The PDK used here is ASAP7 with modified .lib files: the timing, capacitance and power values were changed, while the .lef, .gds and wire RC files are unchanged. All results below are for the modified .lib, and differ from what the original PDK gives.

**src/rtl/melody_sequencer_if.sv**
```systemverilog
// Host/tone-generator side bundle for melody_sequencer: pattern writes,
// transport controls, and the registered playback outputs.
interface melody_sequencer_if;
  logic       wr_en;
  logic [3:0] wr_addr;
  logic [8:0] wr_data;
  logic       start;
  logic       stop;
  logic       loop;
  logic [3:0] note;
  logic       hush;
  logic       busy;
  logic [3:0] step;
  logic       done;

  modport master (
    output wr_en, wr_addr, wr_data, start, stop, loop,
    input  note, hush, busy, step, done
  );

  modport slave (
    input  wr_en, wr_addr, wr_data, start, stop, loop,
    output note, hush, busy, step, done
  );
endinterface

```
**src/rtl/melody_sequencer.sv**
```systemverilog
// Plays a 16-entry note/rest/duration pattern on the tone generator, with a
// silent articulation gap closing every non-rest step.
module melody_sequencer #(
  parameter int unsigned BEAT_CYCLES = 6_250_000,
  parameter int unsigned GAP_CYCLES  = 500_000
) (
  input logic               clk,
  input logic               rst_n,
  melody_sequencer_if.slave bus
);

  typedef enum logic [1:0] {IDLE, PLAY, GAP, DONE} state_t;

  state_t      state, state_next;
  logic [8:0]  mem [16];
  logic [27:0] cnt, cnt_next;
  logic [3:0]  note_q, note_next;
  logic [3:0]  step_q, step_next;
  logic        hush_q, hush_next;
  logic        busy_q, busy_next;
  logic        done_q, done_next;

  logic [8:0]  cur_entry, nxt_entry, first_entry;
  logic [3:0]  step_inc;
  logic [31:0] cnt_wide, beat_span, play_last, gap_last;
  logic        song_end, restart_ok, advance;

  assign step_inc    = step_q + 4'd1;
  assign cur_entry   = mem[step_q];
  assign nxt_entry   = mem[step_inc];
  assign first_entry = mem[0];

  // Step length is computed at 32 bits so dur*BEAT_CYCLES never truncates.
  assign cnt_wide   = {4'b0, cnt};
  assign beat_span  = 32'(cur_entry[7:4]) * BEAT_CYCLES;
  assign play_last  = cur_entry[8] ? beat_span - 32'd1
                                   : beat_span - GAP_CYCLES - 32'd1;
  assign gap_last   = GAP_CYCLES - 32'd1;
  assign song_end   = (step_q == 4'd15) || (nxt_entry[7:4] == 4'd0);
  assign restart_ok = bus.loop && (first_entry[7:4] != 4'd0);

  always_ff @(posedge clk) begin
    if (bus.wr_en && !busy_q) begin
      mem[bus.wr_addr] <= bus.wr_data;
    end
  end

  always_ff @(posedge clk) begin
    if (!rst_n) begin
      state  <= IDLE;
      cnt    <= '0;
      note_q <= '0;
      step_q <= '0;
      hush_q <= 1'b1;
      busy_q <= 1'b0;
      done_q <= 1'b0;
    end else begin
      state  <= state_next;
      cnt    <= cnt_next;
      note_q <= note_next;
      step_q <= step_next;
      hush_q <= hush_next;
      busy_q <= busy_next;
      done_q <= done_next;
    end
  end

  always_comb begin
    state_next = state;
    cnt_next   = cnt + 28'd1;
    note_next  = note_q;
    step_next  = step_q;
    hush_next  = hush_q;
    advance    = 1'b0;

    case (state)
      IDLE: begin
        hush_next = 1'b1;
        cnt_next  = '0;
        if (bus.start && !bus.stop) begin
          if (first_entry[7:4] == 4'd0) begin
            state_next = DONE;
          end else begin
            state_next = PLAY;
            step_next  = '0;
            note_next  = first_entry[3:0];
            hush_next  = first_entry[8];
          end
        end
      end
      PLAY: begin
        if (cnt_wide == play_last) begin
          if (cur_entry[8]) begin
            advance = 1'b1;
          end else begin
            state_next = GAP;
            hush_next  = 1'b1;
            cnt_next   = '0;
          end
        end
      end
      GAP: begin
        if (cnt_wide == gap_last) begin
          advance = 1'b1;
        end
      end
      DONE: begin
        state_next = IDLE;
        hush_next  = 1'b1;
        cnt_next   = '0;
      end
      default: begin
        state_next = IDLE;
        hush_next  = 1'b1;
        cnt_next   = '0;
      end
    endcase

    // Step transitions reload note/hush from the next entry so outputs stay registered.
    if (advance) begin
      cnt_next = '0;
      if (!song_end) begin
        state_next = PLAY;
        step_next  = step_inc;
        note_next  = nxt_entry[3:0];
        hush_next  = nxt_entry[8];
      end else if (restart_ok) begin
        state_next = PLAY;
        step_next  = '0;
        note_next  = first_entry[3:0];
        hush_next  = first_entry[8];
      end else begin
        state_next = DONE;
        hush_next  = 1'b1;
      end
    end

    if (bus.stop) begin
      state_next = IDLE;
      hush_next  = 1'b1;
      cnt_next   = '0;
    end

    done_next = (state_next == DONE);
    busy_next = (state_next == PLAY) || (state_next == GAP);
  end

  assign bus.note = note_q;
  assign bus.hush = hush_q;
  assign bus.busy = busy_q;
  assign bus.step = step_q;
  assign bus.done = done_q;

endmodule

```
**src/flat_wrapper.sv**
```systemverilog
// flat-port wrapper written by rule: the top's interface ports become plain ports
module melody_sequencer_flat 
#(
  parameter int unsigned BEAT_CYCLES = 6_250_000,
  parameter int unsigned GAP_CYCLES  = 500_000
)
  (clk, rst_n, bus_wr_en, bus_wr_addr, bus_wr_data, bus_start, bus_stop, bus_loop, bus_note, bus_hush, bus_busy, bus_step, bus_done);
  melody_sequencer_if bus_i ();
  input logic clk;
  input logic rst_n;
  input wire logic [$bits(bus_i.wr_en)-1:0] bus_wr_en;
  input wire logic [$bits(bus_i.wr_addr)-1:0] bus_wr_addr;
  input wire logic [$bits(bus_i.wr_data)-1:0] bus_wr_data;
  input wire logic [$bits(bus_i.start)-1:0] bus_start;
  input wire logic [$bits(bus_i.stop)-1:0] bus_stop;
  input wire logic [$bits(bus_i.loop)-1:0] bus_loop;
  output wire logic [$bits(bus_i.note)-1:0] bus_note;
  output wire logic [$bits(bus_i.hush)-1:0] bus_hush;
  output wire logic [$bits(bus_i.busy)-1:0] bus_busy;
  output wire logic [$bits(bus_i.step)-1:0] bus_step;
  output wire logic [$bits(bus_i.done)-1:0] bus_done;
  assign bus_i.wr_en = bus_wr_en;
  assign bus_i.wr_addr = bus_wr_addr;
  assign bus_i.wr_data = bus_wr_data;
  assign bus_i.start = bus_start;
  assign bus_i.stop = bus_stop;
  assign bus_i.loop = bus_loop;
  assign bus_note = bus_i.note;
  assign bus_hush = bus_i.hush;
  assign bus_busy = bus_i.busy;
  assign bus_step = bus_i.step;
  assign bus_done = bus_i.done;
  melody_sequencer #(.BEAT_CYCLES(BEAT_CYCLES), .GAP_CYCLES(GAP_CYCLES)) u_core (.clk(clk), .rst_n(rst_n), .bus(bus_i));
endmodule
```
**config.mk**
```make
export PLATFORM = asap7
export DESIGN_NAME = melody_sequencer_flat
export DESIGN_NICKNAME = d
export VERILOG_FILES = /design/src/rtl/melody_sequencer_if.sv /design/src/rtl/melody_sequencer.sv /design/src/flat_wrapper.sv
export SDC_FILE = /design/constraint.sdc
export NUM_CORES = 1
export LEC_CHECK = 0
export BUFFER_PORTS_ARGS = -buffer_cell BUFx2_ASAP7_75t_R
export CAP_MARGIN = 5
export CORE_ASPECT_RATIO = 2
export CORE_MARGIN = 2.5
export CORE_UTILIZATION = 47
export CORNER = TC
export CTS_BUF_LIST = BUFx4_ASAP7_75t_R BUFx8_ASAP7_75t_R
export DETAILED_ROUTE_END_ITERATION = 7
export GPL_TIMING_DRIVEN = 0
export PLACE_DENSITY = 0.68
export SYNTH_ARGS = -nofsm -noshare
export SYNTH_HDL_FRONTEND = slang
export SYNTH_SLANG_ARGS = --single-unit
export TC_NLDM_LIB_FILES = /design/modified/asap7sc7p5t_AO_RVT_TT_nldm_211120.lib /design/modified/asap7sc7p5t_INVBUF_RVT_TT_nldm_220122.lib /design/modified/asap7sc7p5t_OA_RVT_TT_nldm_211120.lib /design/modified/asap7sc7p5t_SIMPLE_RVT_TT_nldm_211120.lib /design/modified/asap7sc7p5t_SEQ_RVT_TT_nldm_220123.lib
```
**constraint.sdc**
```tcl
# times in ps, capacitances in fF
create_clock -name clk -period 430 [get_ports clk]
set_clock_uncertainty 5 [all_clocks]
set_input_delay 21.5 -clock clk [delete_from_list [all_inputs] [get_ports clk]]
set_output_delay 21.5 -clock clk [all_outputs]
set_load 5 [all_outputs]
```
**asap7_excerpts/config.mk**
```make
# From asap7/config.mk (excerpt)
# The design's config.mk overrides what is set with ?=.
export DONT_USE_CELLS          = *x1p*_ASAP7* *xp*_ASAP7*
export DONT_USE_CELLS          += SDF* ICG*
export PLACE_DENSITY ?= 0.60
export MIN_ROUTING_LAYER       ?= M2
export MIN_CLK_ROUTING_LAYER   ?= M4
export MAX_ROUTING_LAYER       ?= M7
```
**asap7_excerpts/tech.lef**
```lef
# From asap7/lef/asap7_tech_1x_201209.lef (excerpt)
LAYER M1
  TYPE ROUTING ;
  DIRECTION VERTICAL ;
  PITCH 0.036 ;
  WIDTH 0.018 ;
END M1
LAYER M2
  TYPE ROUTING ;
  DIRECTION HORIZONTAL ;
  WIDTH 0.018 ;
  PITCH 0.045 0.036 ;
END M2
LAYER M3
  TYPE ROUTING ;
  DIRECTION VERTICAL ;
  PITCH 0.036 ;
  WIDTH 0.018 ;
END M3
LAYER M4
  TYPE ROUTING ;
  DIRECTION HORIZONTAL ;
  PITCH 0.048 ;
  WIDTH 0.024 ;
END M4
LAYER M5
  TYPE ROUTING ;
  DIRECTION VERTICAL ;
  PITCH 0.048 ;
  WIDTH 0.024 ;
END M5
LAYER M6
  TYPE ROUTING ;
  DIRECTION HORIZONTAL ;
  PITCH 0.064 ;
  WIDTH 0.032 ;
END M6
LAYER M7
  TYPE ROUTING ;
  DIRECTION VERTICAL ;
  PITCH 0.064 ;
  WIDTH 0.032 ;
  TYPE ROUTING ;
  DIRECTION VERTICAL ;
END M7
# From asap7/lef/asap7sc7p5t_28_R_1x_220121a.lef (excerpt)
SITE asap7sc7p5t
  CLASS CORE ;
  SIZE 0.054 BY 0.270 ;
END asap7sc7p5t
```
**asap7_excerpts/setRC.tcl**
```tcl
# From asap7/setRC.tcl (excerpt)
# kohm/um and fF/um, for estimates until the routed wires are extracted.
set_layer_rc -layer M2 -resistance 4.62311E-02 -capacitance 1.84542E-01
set_layer_rc -layer M3 -resistance 3.63251E-02 -capacitance 1.53955E-01
set_layer_rc -layer M4 -resistance 2.03083E-02 -capacitance 1.89434E-01
set_layer_rc -layer M5 -resistance 1.93005E-02 -capacitance 1.71593E-01
set_layer_rc -layer M6 -resistance 1.18619E-02 -capacitance 1.76146E-01
set_layer_rc -layer M7 -resistance 1.25311E-02 -capacitance 1.47030E-01
set_wire_rc -signal -resistance 3.23151E-02 -capacitance 1.73323E-01
set_wire_rc -clock -resistance 5.13971E-02 -capacitance 1.44549E-01
```
**asap7_excerpts/modified/cells.lib**
```liberty
/* Modified .lib (not the original ASAP7 values) */
/* An excerpt, not the whole library; the values are the modified ones that the flow read. It holds,
   for a selection of cell families, the type with the most instances after synthesis of the first
   run. Some cells of the worst setup path after layout of the first run are included. Delay tables
   are given for some arcs of that path, cut to the rows and columns near its slews and loads. Where
   several tables fit an arc's edges, the slowest sets its delay; tables that set no delay on this
   path are left out. The other tables are samples, cut to their first index points. All files have
   the units and conditions of the first. Other cells, attributes and tables are omitted. */
/* /design/modified/asap7sc7p5t_AO_RVT_TT_nldm_211120.lib (modified) */
library (asap7sc7p5t_AO_RVT_TT_nldm_211120) {
  delay_model : table_lookup;
  capacitive_load_unit (1,ff);
  leakage_power_unit : "1pW";
  time_unit : "1ps";
  voltage_unit : "1V";
  nom_voltage : 0.7;
  lu_table_template (delay_template_7x7_x1) {
    variable_1 : input_net_transition;
    variable_2 : total_output_net_capacitance;
  }
  power_lut_template (power_template_7x7_x1) {
    variable_1 : input_transition_time;
    variable_2 : total_output_net_capacitance;
  }
  cell (AO21x1_ASAP7_75t_R) {
    area : 0.08748;
    leakage_power () {
      value : 171.08;
    }
    pin (Y) {
      direction : output;
      function : "(A1 * A2) + (B)";
      internal_power () {
        related_pin : "B";
        when : "(!A1 * !A2)";
        rise_power (power_template_7x7_x1) {
          index_1 ("5, 10");
          index_2 ("0.72, 1.44, 2.88");
          values ( \
            "0.107136, 0.111434, 0.114952", \
            "0.102727, 0.106781, 0.110429" \
          );
        }
      }
    }
    pin (A1) {
      direction : input;
      capacitance : 0.467061;
    }
    pin (A2) {
      direction : input;
      capacitance : 0.478817;
    }
    pin (B) {
      direction : input;
      capacitance : 0.479419;
    }
  }
  cell (AO22x2_ASAP7_75t_R) {
    area : 0.1458;
    pin (Y) {
      direction : output;
      function : "(A1 * A2) + (B1 * B2)";
      timing () {
        related_pin : "B1";
        timing_sense : positive_unate;
        timing_type : combinational;
        when : "(!A1 * A2 * B2)";
        cell_fall (delay_template_7x7_x1) {
          index_1 ("5, 10, 20");
          index_2 ("1.44, 2.88, 5.76, 11.52");
          values ( \
            "22.1638, 25.1639, 30.0853, 38.7152", \
            "23.478, 26.454, 31.3557, 39.9999", \
            "25.9827, 28.9708, 33.9083, 42.5427" \
          );
        }
      }
    }
    pin (A1) {
      direction : input;
      capacitance : 0.428563;
    }
    pin (A2) {
      direction : input;
      capacitance : 0.46929;
    }
    pin (B1) {
      direction : input;
      capacitance : 0.458732;
    }
    pin (B2) {
      direction : input;
      capacitance : 0.491308;
    }
  }
}
/* /design/modified/asap7sc7p5t_INVBUF_RVT_TT_nldm_220122.lib (modified) */
library (asap7sc7p5t_INVBUF_RVT_TT_nldm_211120) {
  lu_table_template (delay_template_7x7_x1) {
    variable_1 : input_net_transition;
    variable_2 : total_output_net_capacitance;
  }
  cell (BUFx2_ASAP7_75t_R) {
    area : 0.0729;
    leakage_power () {
      value : 190.996;
    }
    pin (Y) {
      direction : output;
      function : "A";
    }
    pin (A) {
      direction : input;
      capacitance : 0.438109;
    }
  }
  cell (BUFx6f_ASAP7_75t_R) {
    area : 0.1458;
    pin (Y) {
      direction : output;
      function : "A";
      timing () {
        related_pin : "A";
        timing_sense : positive_unate;
        timing_type : combinational;
        cell_rise (delay_template_7x7_x1) {
          index_1 ("10, 20");
          index_2 ("2.88, 5.76, 11.52");
          values ( \
            "10.6729, 12.2437, 15.0117", \
            "12.8216, 14.3859, 17.1425" \
          );
        }
      }
    }
    pin (A) {
      direction : input;
      capacitance : 0.986353;
    }
  }
  cell (INVx1_ASAP7_75t_R) {
    area : 0.04374;
    leakage_power () {
      value : 121.246;
    }
    pin (Y) {
      direction : output;
      function : "!A";
    }
    pin (A) {
      direction : input;
      capacitance : 0.626127;
    }
  }
  cell (INVx2_ASAP7_75t_R) {
    area : 0.05832;
    pin (Y) {
      direction : output;
      function : "!A";
      timing () {
        related_pin : "A";
        timing_sense : negative_unate;
        timing_type : combinational;
        cell_rise (delay_template_7x7_x1) {
          index_1 ("10, 20");
          index_2 ("1.44, 2.88, 5.76");
          values ( \
            "7.45142, 10.0687, 15.2467", \
            "9.96363, 13.3373, 18.7024" \
          );
        }
      }
    }
    pin (A) {
      direction : input;
      capacitance : 1.20474;
    }
  }
}
/* /design/modified/asap7sc7p5t_OA_RVT_TT_nldm_211120.lib (modified) */
library (asap7sc7p5t_OA_RVT_TT_nldm_211120) {
  lu_table_template (delay_template_7x7_x1) {
    variable_1 : input_net_transition;
    variable_2 : total_output_net_capacitance;
  }
  cell (OA21x2_ASAP7_75t_R) {
    area : 0.10206;
    leakage_power () {
      value : 288.072;
    }
    pin (Y) {
      direction : output;
      function : "(A1 * B) + (A2 * B)";
    }
    pin (A1) {
      direction : input;
      capacitance : 0.660074;
    }
    pin (A2) {
      direction : input;
      capacitance : 0.69602;
    }
    pin (B) {
      direction : input;
      capacitance : 0.681458;
    }
  }
  cell (OA33x2_ASAP7_75t_R) {
    area : 0.1458;
    pin (Y) {
      direction : output;
      function : "(A1 * B1) + (A1 * B2) + (A1 * B3) + (A2 * B1) + (A2 * B2) + (A2 * B3) + (A3 * B1) + (A3 * B2) + (A3 * B3)";
      timing () {
        related_pin : "B3";
        timing_sense : positive_unate;
        timing_type : combinational;
        when : "(A1 * !A2 * !A3 * !B1 * !B2)";
        cell_fall (delay_template_7x7_x1) {
          index_1 ("5, 10");
          index_2 ("1.44, 2.88, 5.76");
          values ( \
            "20.4846, 23.16, 27.3052", \
            "21.1667, 23.8637, 27.9794" \
          );
        }
      }
    }
    pin (A1) {
      direction : input;
      capacitance : 0.613746;
    }
    pin (A2) {
      direction : input;
      capacitance : 0.578138;
    }
    pin (A3) {
      direction : input;
      capacitance : 0.655025;
    }
    pin (B1) {
      direction : input;
      capacitance : 0.653146;
    }
    pin (B2) {
      direction : input;
      capacitance : 0.630078;
    }
    pin (B3) {
      direction : input;
      capacitance : 0.696231;
    }
  }
}
/* /design/modified/asap7sc7p5t_SIMPLE_RVT_TT_nldm_211120.lib (modified) */
library (asap7sc7p5t_SIMPLE_RVT_TT_nldm_211120) {
  lu_table_template (delay_template_7x7_x1) {
    variable_1 : input_net_transition;
    variable_2 : total_output_net_capacitance;
  }
  power_lut_template (power_template_7x7_x1) {
    variable_1 : input_transition_time;
    variable_2 : total_output_net_capacitance;
  }
  cell (AND2x4_ASAP7_75t_R) {
    area : 0.1458;
    pin (Y) {
      direction : output;
      function : "(A * B)";
      timing () {
        related_pin : "B";
        timing_sense : positive_unate;
        timing_type : combinational;
        cell_rise (delay_template_7x7_x1) {
          index_1 ("5, 10");
          index_2 ("2.88, 5.76");
          values ( \
            "13.2597, 15.8104", \
            "14.327, 16.869" \
          );
        }
      }
    }
    pin (A) {
      direction : input;
      capacitance : 1.13533;
    }
    pin (B) {
      direction : input;
      capacitance : 1.09492;
    }
  }
  cell (AND3x1_ASAP7_75t_R) {
    area : 0.08748;
    leakage_power () {
      value : 122.927;
    }
    pin (Y) {
      direction : output;
      function : "(A * B * C)";
    }
    pin (A) {
      direction : input;
      capacitance : 0.654628;
    }
    pin (B) {
      direction : input;
      capacitance : 0.613847;
    }
    pin (C) {
      direction : input;
      capacitance : 0.613042;
    }
  }
  cell (FAx1_ASAP7_75t_R) {
    area : 0.20412;
    leakage_power () {
      value : 536.838;
    }
    pin (CON) {
      direction : output;
      function : "(!A * !B) + (!A * !CI) + (!B * !CI)";
    }
    pin (SN) {
      direction : output;
      function : "(A * B * !CI) + (A * !B * CI) + (!A * B * CI) + (!A * !B * !CI)";
      timing () {
        related_pin : "CI";
        timing_sense : positive_unate;
        timing_type : combinational;
        when : "(A * !B)";
        cell_rise (delay_template_7x7_x1) {
          index_1 ("5, 10");
          index_2 ("0.72, 1.44");
          values ( \
            "28.5425, 39.192", \
            "29.7887, 40.4139" \
          );
        }
      }
    }
    pin (A) {
      direction : input;
      capacitance : 1.99139;
    }
    pin (B) {
      direction : input;
      capacitance : 2.17641;
    }
    pin (CI) {
      direction : input;
      capacitance : 1.62896;
    }
  }
  cell (NAND2x1_ASAP7_75t_R) {
    area : 0.08748;
    leakage_power () {
      value : 196.156;
    }
    pin (Y) {
      direction : output;
      function : "(!A) + (!B)";
      timing () {
        related_pin : "A";
        timing_sense : negative_unate;
        timing_type : combinational;
        cell_rise (delay_template_7x7_x1) {
          index_1 ("5, 10, 20");
          index_2 ("0.72, 1.44, 2.88");
          values ( \
            "5.39609, 6.93748, 9.94386", \
            "6.2881, 7.88008, 10.8764", \
            "8.19036, 9.75234, 12.7858" \
          );
        }
      }
      internal_power () {
        related_pin : "B";
        rise_power (power_template_7x7_x1) {
          index_1 ("5, 10, 20");
          index_2 ("0.72, 1.44");
          values ( \
            "0.306354, 0.318541", \
            "0.294302, 0.30385", \
            "0.282379, 0.289644" \
          );
        }
      }
    }
    pin (A) {
      direction : input;
      capacitance : 0.831754;
    }
    pin (B) {
      direction : input;
      capacitance : 0.831878;
    }
  }
  cell (NOR2x1_ASAP7_75t_R) {
    area : 0.08748;
    leakage_power () {
      value : 180.538;
    }
    pin (Y) {
      direction : output;
      function : "(!A * !B)";
      timing () {
        related_pin : "A";
        timing_sense : negative_unate;
        timing_type : combinational;
        cell_rise (delay_template_7x7_x1) {
          index_1 ("5, 10");
          index_2 ("0.72, 1.44");
          values ( \
            "7.78677, 10.1407", \
            "9.04829, 11.4208" \
          );
        }
      }
    }
    pin (A) {
      direction : input;
      capacitance : 1.19162;
    }
    pin (B) {
      direction : input;
      capacitance : 1.21044;
    }
  }
  cell (OR3x1_ASAP7_75t_R) {
    area : 0.08748;
    leakage_power () {
      value : 133.362;
    }
    pin (Y) {
      direction : output;
      function : "(A) + (B) + (C)";
    }
    pin (A) {
      direction : input;
      capacitance : 0.550103;
    }
    pin (B) {
      direction : input;
      capacitance : 0.514348;
    }
    pin (C) {
      direction : input;
      capacitance : 0.514614;
    }
  }
  cell (OR5x1_ASAP7_75t_R) {
    area : 0.11664;
    pin (Y) {
      direction : output;
      function : "(A) + (B) + (C) + (D) + (E)";
      timing () {
        related_pin : "A";
        timing_sense : positive_unate;
        timing_type : combinational;
        cell_fall (delay_template_7x7_x1) {
          index_1 ("10, 20");
          index_2 ("0.72, 1.44, 2.88");
          values ( \
            "26.6926, 29.9136, 35.0751", \
            "28.163, 31.3887, 36.5431" \
          );
        }
      }
    }
    pin (A) {
      direction : input;
      capacitance : 0.480495;
    }
    pin (B) {
      direction : input;
      capacitance : 0.43679;
    }
    pin (C) {
      direction : input;
      capacitance : 0.435246;
    }
    pin (D) {
      direction : input;
      capacitance : 0.435831;
    }
    pin (E) {
      direction : input;
      capacitance : 0.470528;
    }
  }
  cell (XNOR2x2_ASAP7_75t_R) {
    area : 0.16038;
    leakage_power () {
      value : 288.575;
    }
    pin (Y) {
      direction : output;
      function : "(A * B) + (!A * !B)";
      timing () {
        related_pin : "A";
        timing_sense : negative_unate;
        timing_type : combinational;
        when : "!B";
        cell_rise (delay_template_7x7_x1) {
          index_1 ("5, 10, 20");
          index_2 ("1.44, 2.88");
          values ( \
            "19.9643, 22.2537", \
            "20.8904, 23.1738", \
            "22.6388, 24.9197" \
          );
        }
      }
    }
    pin (A) {
      direction : input;
      capacitance : 0.87539;
    }
    pin (B) {
      direction : input;
      capacitance : 0.846313;
    }
  }
}
/* /design/modified/asap7sc7p5t_SEQ_RVT_TT_nldm_220123.lib (modified) */
library (asap7sc7p5t_SEQ_RVT_TT_nldm_220123) {
  lu_table_template (delay_template_7x7) {
    variable_1 : input_net_transition;
    variable_2 : total_output_net_capacitance;
  }
  power_lut_template (passive_power_template_7x1) {
    variable_1 : input_transition_time;
  }
  cell (DFFHQNx1_ASAP7_75t_R) {
    area : 0.2916;
    leakage_power () {
      value : 399.742;
    }
    pin (QN) {
      direction : output;
      function : "IQN";
      timing () {
        related_pin : "CLK";
        timing_sense : non_unate;
        timing_type : rising_edge;
        cell_fall (delay_template_7x7) {
          index_1 ("10, 20");
          index_2 ("0.72, 1.44, 2.88");
          values ( \
            "33.9374, 37.7039, 43.6918", \
            "36.2928, 40.0604, 46.0471" \
          );
        }
      }
    }
    pin (CLK) {
      direction : input;
      capacitance : 0.398778;
      internal_power () {
        when : "(!D * !QN)";
        fall_power (passive_power_template_7x1) {
          index_1 ("5, 10, 20");
          values ( \
            "0.895186, 0.889832, 0.880629" \
          );
        }
      }
    }
    pin (D) {
      direction : input;
      capacitance : 0.46941;
    }
    ff (IQN,IQNN) {
      clocked_on : "CLK";
      next_state : "!D";
    }
  }
}
```
Results with the modified .lib:
# Cells and area after synthesis of the first run, for the excerpt's cell types
[synth_cell_usage]
columns = ["cell", "count", "total_area_um2"]
rows = [
  ["DFFHQNx1", 185, 53.946],
  ["NAND2x1", 141, 12.335],
  ["AO21x1", 126, 11.022],
  ["OA21x2", 99, 10.104],
  ["NOR2x1", 92, 8.048],
  ["INVx1", 85, 3.718],
  ["BUFx2", 80, 5.832],
  ["AND3x1", 63, 5.511],
  ["OR3x1", 44, 3.849],
  ["XNOR2x2", 19, 3.047],
  ["OR5x1", 6, 0.700],
  ["BUFx6f", 4, 0.583],
  ["OA33x2", 4, 0.583],
  ["INVx2", 4, 0.233],
  ["AO22x2", 2, 0.292],
  ["FAx1", 1, 0.204],
  ["types not in the excerpt (28)", 290, 34.117],
  ["all cells", 1245, 154.125],
]

# Worst setup path after layout of the first run, arc by arc
# Extracted parasitics: loads include the wires, and delays are computed at the effective capacitance, not at the whole load.
[layout_launch]
path_kind = "register to register"
launch_clk_at_ps = 40.3
[layout_arcs]
columns = ["cell", "pins", "edges", "input_wire_delay_ps", "input_slew_ps", "output_load_fF", "arc_delay_ps"]
rows = [
  ["DFFHQNx1", "CLK to QN", "rise to fall", 0.0, 13.6, 1.05, 36.5],
  ["BUFx6f", "A to Y", "fall to fall", 0.1, 15.4, 3.87, 13.0],
  ["BUFx12f", "A to Y", "fall to fall", 0.8, 6.8, 9.38, 10.9],
  ["BUFx12f", "A to Y", "fall to fall", 3.3, 13.1, 5.93, 12.4],
  ["BUFx12f", "A to Y", "fall to fall", 0.4, 5.9, 6.75, 10.4],
  ["OA211x2", "B to Y", "fall to fall", 2.2, 9.3, 0.95, 20.1],
  ["OA33x2", "B3 to Y", "fall to fall", 0.1, 7.8, 0.89, 19.8],
  ["AO22x2", "B1 to Y", "fall to fall", 0.1, 8.4, 3.18, 26.3],
  ["INVx2", "A to Y", "fall to rise", 0.8, 15.6, 1.68, 9.3],
  ["BUFx6f", "A to Y", "rise to rise", 0.1, 10.5, 3.52, 10.9],
  ["FAx1", "CI to SN", "rise to rise", 0.8, 6.9, 1.11, 34.6],
  ["XNOR2x2", "B to Y", "rise to fall", 0.1, 37.1, 0.64, 27.3],
  ["OR4x1", "C to Y", "fall to fall", 0.0, 6.5, 1.43, 28.6],
  ["OR4x1", "A to Y", "fall to fall", 0.1, 13.8, 0.56, 23.1],
  ["OR4x1", "C to Y", "fall to fall", 0.0, 9.0, 1.13, 27.7],
  ["OR5x1", "A to Y", "fall to fall", 0.2, 12.1, 2.11, 32.5],
  ["OR4x1", "A to Y", "fall to fall", 0.3, 19.2, 0.48, 23.6],
  ["AO221x2", "B2 to Y", "fall to fall", 0.0, 8.5, 1.53, 29.9],
  ["XNOR2x2", "A to Y", "fall to rise", 0.1, 12.5, 1.24, 21.0],
  ["AND2x4", "B to Y", "rise to rise", 0.1, 8.0, 2.34, 13.3],
]
[layout_capture]
t_arrival_ps = 481.9
t_required_ps = 457.3
path_slack_ps = -24.6

Results with the modified .lib:
==> results.toml, run 1 <==
[flow_run]
drv_cap = 0

[timing]
rsz0062_at_grt = "true"
drv_slew = 0
period_share_pct = 106
setup_viol = 37
hold-worst-slack_ps = 5.16
relSlewSlack_pct = 76.9
hold_viol = 0
period_needed_ps = 455
tightest_slew_ps = 73.9
fmax_mhz = 2200
setup_slack_ps = -24.6

[placement]
post-dp-hpwl_um = 3280
io_buffers = 27
place_ws_ps = -65.8
place_congestion = 0.699

[global_route]
grt_pass1_vias = 10800
track_usage_pct = 9.07
grt_max_degree = 20
grt_first_pass_wirelength_um = 6130
overflow = 0

[critical_path]
regToRegSetupSlack_ps = -25
critical_path_class = "reg2reg"
cp.arrival_ps = 482
cp-start-kind = "register"
critPathMaxFanout = 7
cp.required_ps = 457
endpoint_kind = "register"

[cells_and_area]
area_growth_pct = 11.3
mostFrequentLayoutCell = "DFFHQNx1"
final_util_pct = 53.1
layout_common_cells = "185 x DFFHQNx1, 140 x NAND2x1, 126 x AO21x1, 116 x BUFx2, 99 x OA21x2"
fin_nets = 1354
diodes = 0
drive_gt1_share_pct = 36.0

[die]
fp-row-count = 94
die_h_um = 30.6
die-area_um2 = 545
core_um2 = 323
die_x_um = 17.8
initial_core_util_pct = 47.7
num_io_pins = 30

[worst_hold_path]
hold_class = "in2reg"

[routing]
ant_nets = 0
viasPerCell = 7.73
drt_first_pass_iters = 4
drc = 0
vias = 11900
drtIter0Drc = 342
drt-wirelength-per-cell_um = 2.75
drt_wl_total_um = 4210

[pwr]
design_power_total_mw = 2.20
power.internal_mw = 1.70
peakVddDrop_mv = 3.53
switching_power_mw = 0.499
seq_power_share_pct = 52.9
p_per_area_mw_per_mm2 = 12800
clockPowerShare_pct = 18.8
switching_share_pct = 22.7
p_comb_share_pct = 28.2
leakage_nw = 251

[clocking]
cts_buffers = 17
tritoncts = "built"
cts-htree-levels = 4
insertion_delay_ps = 42
cts_sinks = 185
clkTransAtPathRegs_ps = 14
cts.path.max_buffers = 2
clockRootBuffer = "BUFx8"

[synth]
syn_area_per_cell_um2 = 0.124
yosys.area.top_type = "DFFHQNx1"
synth_seq_area_share_pct = 35.0
ys_ff_latch = 185
yosys_warnings = 1
synth_fp_nets = 1265
synth_area_leaders = "DFFHQNx1 35%, NAND2x1 8.0%, AO21x1 7.2%"
syn_area_um2 = 154
syn_inst = 1245
synthDistinctLibCells = 44
synth_top_area_share_pct = 35.0

[status]
violations = "setup timing"
status = "finished, violations left"
per-stage QoR:
step | std cells | instance area, um2 | setup TNS, ps
6_report | 1535 | 172 | -457
3_5_place_dp | 1460 | 162 | -1789
3_3_place_gp | 1460 | 162 | -1691
2_1_floorplan | 1245 | 155 | -137
4_1_cts | 1526 | 170 | -523
5_1_grt | 1535 | 172 | -742
registers in the layout, indices dropped and copies added, names as in the netlist:
signal           cells
u_core.mem         144
u_core.cnt          28
u_core.bus.note      4
u_core.bus.step      4
u_core.state         2
u_core.bus.busy      1
u_core.bus.done      1
u_core.bus.hush      1
kinds of logic (layout without fill, tap and decap cells):
logic type      Yosys count  after routing  synth area share [%]
compound gates          367            367                  26.4
fa+ha+maj                 1              1                 0.132
simple gates            477            477                  28.1
xor+xnor                 27             27                  2.83
flops                   185            185                  35.0
buf+inv                 188            290                  7.57
cells in the mapped netlist, drive strengths merged:
cell    count
AND2       53
AND3       63
AND4       29
AND5        7
AO21      126
AO211       1
AO22        5
AO221       9
AO222       1
AO31        6
AO32        5
AO33        1
AOI21       9
AOI211      9
AOI22       1
AOI221      4
BUF        98
DFFHQN    185
FA          1
INV        90
NAND2     141
NAND3       3
NOR2       92
NOR3        3
OA21       99
OA211      54
OA22        6
OA221       1
OA222       4
OA31        2
OA33        4
OAI21      20
OR2        17
OR3        44
OR4        19
OR5         6
XNOR2      21
XOR2        6
power by group through the flow:
stage	clock network, mW	logic (mW)	registers [mW]
4_1_cts	0.416	0.615	1.17
6_report	0.415	0.621	1.17
5_1_grt	0.431	0.640	1.17
3_3_place_gp	0	0.593	1.18
3_5_place_dp	0	0.598	1.18
2_1_floorplan	0	0.547	1.17
layout make-up:
cell class                 count  area (um2)
timing repair buffer          71        6.12
multi-input combinational    872        89.1
inverter                      90        4.10
buffer                        97        8.31
clock inverter                15        1.59
clock buffer                  17        2.97
tap                          188        5.48
sequential                   185        53.9
fill                        1765         152
worst max-delay path: stages, from the launching register on:
cell	delay, ps
DFFHQNx1	36
BUFx6f	13
BUFx12f	11
BUFx12f	12
BUFx12f	10
OA211x2	20
OA33x2	20
AO22x2	26
INVx2	9
BUFx6f	11
FAx1	35
XNOR2x2	27
OR4x1	29
OR4x1	23
OR4x1	28
OR5x1	32
OR4x1	24
AO221x2	30
XNOR2x2	21
AND2x4	13
what timing repair did:
item	4_1_cts	5_1_grt
cloned	1	1
resized for setup	15	18
setup endpoints to repair	37	37
hold endpoints to repair	57	0
setup buffers	22	9
hold buffers	11	0
pin swaps	13	12
per-layer routing:
layer | GRT usage (%) | wire [um] | vias to the layer above
M4 | 1.67 | 269 | 133
M2 | 15.2 | 1280 | 6515
M7 | 0 | 7 | -
M6 | 0 | 0 | 2
M3 | 22.1 | 2380 | 712
M5 | 4.39 | 276 | 2
M1 | - | - | 4498
path summary, 6_finish.rpt:
path / from / endpoint / cells past startpoint
worst max register to register: u_core.bus.step[1]$_SDFF_PN0_ / u_core.bus.busy$_SDFF_PN0_ / 19
worst min-delay path: rst_n / u_core.state[1]$_SDFF_PN0_ / 4
worst min register to register: u_core.mem[9][1]$_DFFE_PP_ / u_core.mem[9][1]$_DFFE_PP_ / 2
worst max-delay path: u_core.bus.step[1]$_SDFF_PN0_ / u_core.bus.busy$_SDFF_PN0_ / 19
(Power assumes the default switching activity.)
==> run 2: changes to the inputs <==
--- a/config.mk
+++ b/config.mk
@@ -9,12 +9,12 @@
 export CAP_MARGIN = 5
 export CORE_ASPECT_RATIO = 2
 export CORE_MARGIN = 2.5
-export CORE_UTILIZATION = 47
+export CORE_UTILIZATION = 58
 export CORNER = TC
 export CTS_BUF_LIST = BUFx4_ASAP7_75t_R BUFx8_ASAP7_75t_R
 export DETAILED_ROUTE_END_ITERATION = 7
 export GPL_TIMING_DRIVEN = 0
-export PLACE_DENSITY = 0.68
+export PLACE_DENSITY = 0.8
 export SYNTH_ARGS = -nofsm -noshare
 export SYNTH_HDL_FRONTEND = slang
 export SYNTH_SLANG_ARGS = --single-unit
Results with the modified .lib:
==> results.toml, run 2 (synthesized netlist as in run 1, its figures left out) <==
[placement]
place_congestion = 0.671
io_buffers = 27
place_ws_ps = -62.7
numPlacedInstances = 1440
post-dp-hpwl_um = 3090

[cells_and_area]
layout_common_cells = "185 x DFFHQNx1, 139 x NAND2x1, 126 x AO21x1, 114 x BUFx2, 99 x OA21x2"
mostFrequentLayoutCell = "DFFHQNx1"
layout.cells.non_filler = 1518
fin_nets = 1357
reg_top3 = "u_core.mem x144, u_core.cnt x28"
drive_gt1_share_pct = 36.2
diodes = 0
largest_register_ffs = 144
area_growth_pct = 11.6
largest-register = "u_core.mem"
final_util_pct = 66.2

[clocking]
cts-htree-levels = 4
clkTransAtPathRegs_ps = 11
tritoncts = "built"
clockRootBuffer = "BUFx8"
cts_buffers = 17
cts.path.max_buffers = 2
cts_sinks = 185
insertion_delay_ps = 42

[global_route]
overflow = 0
track_usage_pct = 10.4
grt_pass1_vias = 10900
grt_first_pass_wirelength_um = 5970
grt_max_degree = 17

[timing]
drv_slew = 0
setup_slack_ps = -13.0
period_share_pct = 103
fmax_mhz = 2260
period_needed_ps = 443
tightest_slew_ps = 76.4
rsz0062_at_grt = "true"
relSlewSlack_pct = 76.1
hold_viol = 0
setup_viol = 36

[critical_path]
endpoint_kind = "register"
critPathMaxFanout = 9
cp-start-kind = "register"
critical_path_class = "reg2reg"
cp.arrival_ps = 475
cp.required_ps = 462

[die]
initial_core_util_pct = 59.4
fp-row-count = 84
die_x_um = 16.5
core_um2 = 260
die-area_um2 = 464
die_h_um = 28.1
num_io_pins = 30

[pwr]
p_per_area_mw_per_mm2 = 12900
peakVddDrop_mv = 3.48
design_power_total_mw = 2.22
leakage_nw = 252

[routing]
ant_nets = 0
drtIter0Drc = 406
drt-wirelength-per-cell_um = 2.67
drt_first_pass_iters = 4
vias = 12000
viasPerCell = 7.89
drc = 0
drt_wl_total_um = 4050

[status]
status = "finished, violations left"
violations = "setup timing"

[flow_run]
drv_cap = 0

[worst_hold_path]
hold_class = "in2reg"
run 2: area by class of cell:
cell class	instances	area [um2]
repair buffers	76	6.74
plain buffers	94	8.08
clock buffers	21	3.60
well taps	168	4.90
fillers	1353	87.7
flip-flops and latches	185	53.9
multi-input cells	872	89.3
inverters	90	4.18
repair inverters	1	0.0875
clock inverters	11	1.15
run 2: per-stage QoR:
step	hold WS, ps	cell area, um2	TNS [ps]
after global placement	34.9	161	-1495
after global routing	4.60	172	-432
final	4.84	172	-209
after detailed placement	35.1	161	-1676
after CTS	3.14	171	-40.0
after floorplan	22.1	155	-137
run 2: timing repair:
action,4_1_cts,5_1_grt
endpoints found under the setup margin,37,37
gates cloned,4,1
hold endpoints to repair,55,0
setup buffers,22,12
hold buffers,11,0
pin swaps,23,15
resized for setup,44,4
run 2: worst paths after layout:
path                                                    start                          to  slack (ps)  depth (start not counted)
worst max-delay path            u_core.bus.step[1]$_SDFF_PN0_   u_core.cnt[18]$_SDFF_PP0_         -13                         19
worst min-delay path                                    rst_n  u_core.state[1]$_SDFF_PN0_           5                          4
worst max register to register  u_core.bus.step[1]$_SDFF_PN0_   u_core.cnt[18]$_SDFF_PP0_         -13                         19
worst min register to register     u_core.mem[4][0]$_DFFE_PP_  u_core.mem[4][0]$_DFFE_PP_          36                          2
run 2: worst max-delay path, cell delays in order, from the launching register on:
cell and delay (ps):
DFFHQNx1 36, BUFx6f 14, BUFx12f 12, BUFx12f 12, OA211x2 18, OA33x2 22
AO22x2 26, INVx2 14, FAx1 36, XNOR2x2 28, OR4x1 28, OR4x1 27
OR4x1 27, OR5x1 33, BUFx3 14, OAI21x1 9, AOI211x1 16, BUFx3 19
BUFx6f 14, OA211x2 20
run 2: power breakdown:
group	switching (mW)	internal, mW
logic	0.210	0.419
clock network	0.173	0.247
registers	0.0982	1.07
run 2: metal layers:
layer	vias to the layer above	global-route usage (%)	wire [um]
M1	4503	-	-
M2	6463	17.8	1170
M3	823	24.7	2300
M4	182	2.18	301
M5	4	4.74	268
M6	2	0.0272	1
M7	-	0.168	5
==> run 3: changes to the inputs <==
--- a/config.mk
+++ b/config.mk
@@ -7,7 +7,6 @@
 export LEC_CHECK = 0
 export BUFFER_PORTS_ARGS = -buffer_cell BUFx2_ASAP7_75t_R
 export CAP_MARGIN = 5
-export CORE_ASPECT_RATIO = 2
 export CORE_MARGIN = 2.5
 export CORE_UTILIZATION = 58
 export CORNER = TC
Results with the modified .lib:
==> results.toml, run 3 (synthesized netlist as in run 1, its figures left out) <==
[timing]
setup_slack_ps = -5.21
tightest_slew_ps = 76.7
period_needed_ps = 435
period_share_pct = 101
drv_slew = 0
setup_tns_ps = -5.21
rsz0062_at_grt = "true"
fmax_mhz = 2300
hold_viol = 0
relSlewSlack_pct = 76.0
setup_viol = 1

[routing]
drc = 0
viasPerCell = 8.04
drt_wl_total_um = 3950
dr_wl_m4_um = 507
drt_first_pass_iters = 5
drt-wirelength-per-cell_um = 2.68
ant_nets = 0
drtIter0Drc = 336
m2_length_um = 1340
vias = 11900
m3_wirelength_um = 1980

[status]
status = "finished, violations left"
violations = "setup timing"

[pwr]
p_comb_share_pct = 28.2
seq_power_share_pct = 52.4
power.internal_mw = 1.71
clockPowerShare_pct = 19.4
switching_power_mw = 0.524
switching_share_pct = 23.5
p_per_area_mw_per_mm2 = 13000
peakVddDrop_mv = 5.64
leakage_nw = 251

[clocking]
clockRootBuffer = "BUFx4"
insertion_delay_ps = 51
tritoncts = "built"
cts-htree-levels = 4
cts.path.max_buffers = 2
clkTransAtPathRegs_ps = 14
cts_buffers = 17
cts_sinks = 185

[cells_and_area]
final_util_pct = 66.1
nFillCells = 1344
largest_register_ffs = 144
fin_nets = 1365
drive_gt1_share_pct = 36.4
multiInputGateArea_um2 = 88.7
mostFrequentLayoutCell = "DFFHQNx1"
diodes = 0
area_growth_pct = 11.1
seq_area_um2 = 53.9
largest-register = "u_core.mem"
layout_common_cells = "185 x DFFHQNx1, 141 x NAND2x1, 126 x AO21x1, 125 x BUFx2, 99 x OA21x2"
reg_top3 = "u_core.mem x144, u_core.cnt x28"

[die]
initial_core_util_pct = 59.5
die-area_um2 = 454
fp-row-count = 59
core_um2 = 259
die_x_um = 21.3
num_io_pins = 30
die_h_um = 21.3

[critical_path]
crit_buf_inv = 3
critical_path_class = "reg2reg"
cp_common_cell = "OR4x1"
path_cells = "BUFx6f > BUFx3 > OR2x6 > NOR2x1 > OR4x1 > AO22x2 > INVx3 > FAx1 > XNOR2x2 > OR4x1 > OR4x1 > OR4x1 > OR5x1 > OR4x1 > AO221x1 > XNOR2x2 > AND2x4"
endpoint_kind = "register"
cp_slowest_stage_delay_ps = 37
cp.arrival_ps = 470
crit_slowest_cell = "DFFHQNx1"
cp-start-kind = "register"
cp.required_ps = 465
critPathMaxFanout = 9
critical-path-top-delay-family = "simple AND/OR/NAND/NOR gates"

[global_route]
grt_first_pass_wirelength_um = 5860
track_usage_pct = 10.1
grt_pass1_vias = 10500
grt_max_degree = 22
overflow = 0

[flow_run]
drv_cap = 0

[worst_hold_path]
hold_class = "in2reg"

[placement]
post-dp-hpwl_um = 2910
io_buffers = 27
place_congestion = 0.634
run 3: changes by cell type in the layout (fill, tap and decap cells not counted), moves of 3 or more:
cell    change
BUFx2      +11
AND2x2      +7
AND2x4      -7
BUFx8       -4
INVx2       -4
INVx8       +3
run 3: what timing repair did:
| item | 4_1_cts | 5_1_grt |
|---|---|---|
| endpoints found under the setup margin | 37 | 37 |
| hold buffers | 19 | 3 |
| setup buffers | 19 | 14 |
| pin swaps | 12 | 7 |
| gates cloned | 2 | 1 |
| endpoints found under the hold margin | 61 | 4 |
| resized for setup | 23 | 9 |
run 3: tightest hold or removal path, cell delays in order:
cell,delay [ps]
BUFx2,10
BUFx2,15
AO21x1,18
run 3: power by group through the flow:
stage | combinational (mW) | sequential [mW] | clock (mW)
after CTS | 0.618 | 1.17 | 0.431
final | 0.629 | 1.17 | 0.432
after detailed placement | 0.598 | 1.19 | 0
after global placement | 0.593 | 1.19 | 0
after global routing | 0.647 | 1.17 | 0.445
after floorplan | 0.547 | 1.17 | 0
run 3: routing by layer:
metal  global-route usage [%]  up-vias  share of wire (%)
M5                       2.35        7                2.9
M7                          0        -                  0
M1                          -     4520                  -
M3                       21.2      887                 50
M6                          0        0               0.20
M4                       3.02       90                 13
M2                       22.3     6359                 34
run 3: area by class of cell:
| class | count | area share (%) |
|---|---|---|
| tap | 118 | 2.01 |
| multi-input combinational | 872 | 51.8 |
| timing repair buffer | 85 | 4.10 |
| clock inverter | 15 | 1.76 |
| inverter | 90 | 2.44 |
| buffer | 94 | 4.68 |
| clock buffer | 17 | 1.69 |
| sequential | 185 | 31.5 |
run 3: worst paths after layout:
kind                                       from                          to  slack (ps)  cells past startpoint
setup / recovery  u_core.bus.step[1]$_SDFF_PN0_  u_core.bus.busy$_SDFF_PN0_          -5                     17
hold / removal                   bus_wr_data[6]  u_core.mem[3][6]$_DFFE_PP_           2                      3
setup reg to reg  u_core.bus.step[1]$_SDFF_PN0_  u_core.bus.busy$_SDFF_PN0_          -5                     17
hold reg to reg      u_core.mem[4][0]$_DFFE_PP_  u_core.mem[4][0]$_DFFE_PP_          35                      2
run 3: through the flow:
stage / total power [mW] / setup WS [ps] / cells / hold slack [ps] / instance area (um2)
detailed placement: 1.79 / -58.1 / 1390 / 35.2 / 160
floorplan: 1.72 / -13.2 / 1245 / 22.1 / 155
global route: 2.27 / -11.2 / 1476 / 0.186 / 171
finish: 2.23 / -5.21 / 1476 / 2.06 / 171
CTS: 2.22 / -6.42 / 1460 / 0.00984 / 170
global placement: 1.78 / -56.2 / 1390 / 35.0 / 160
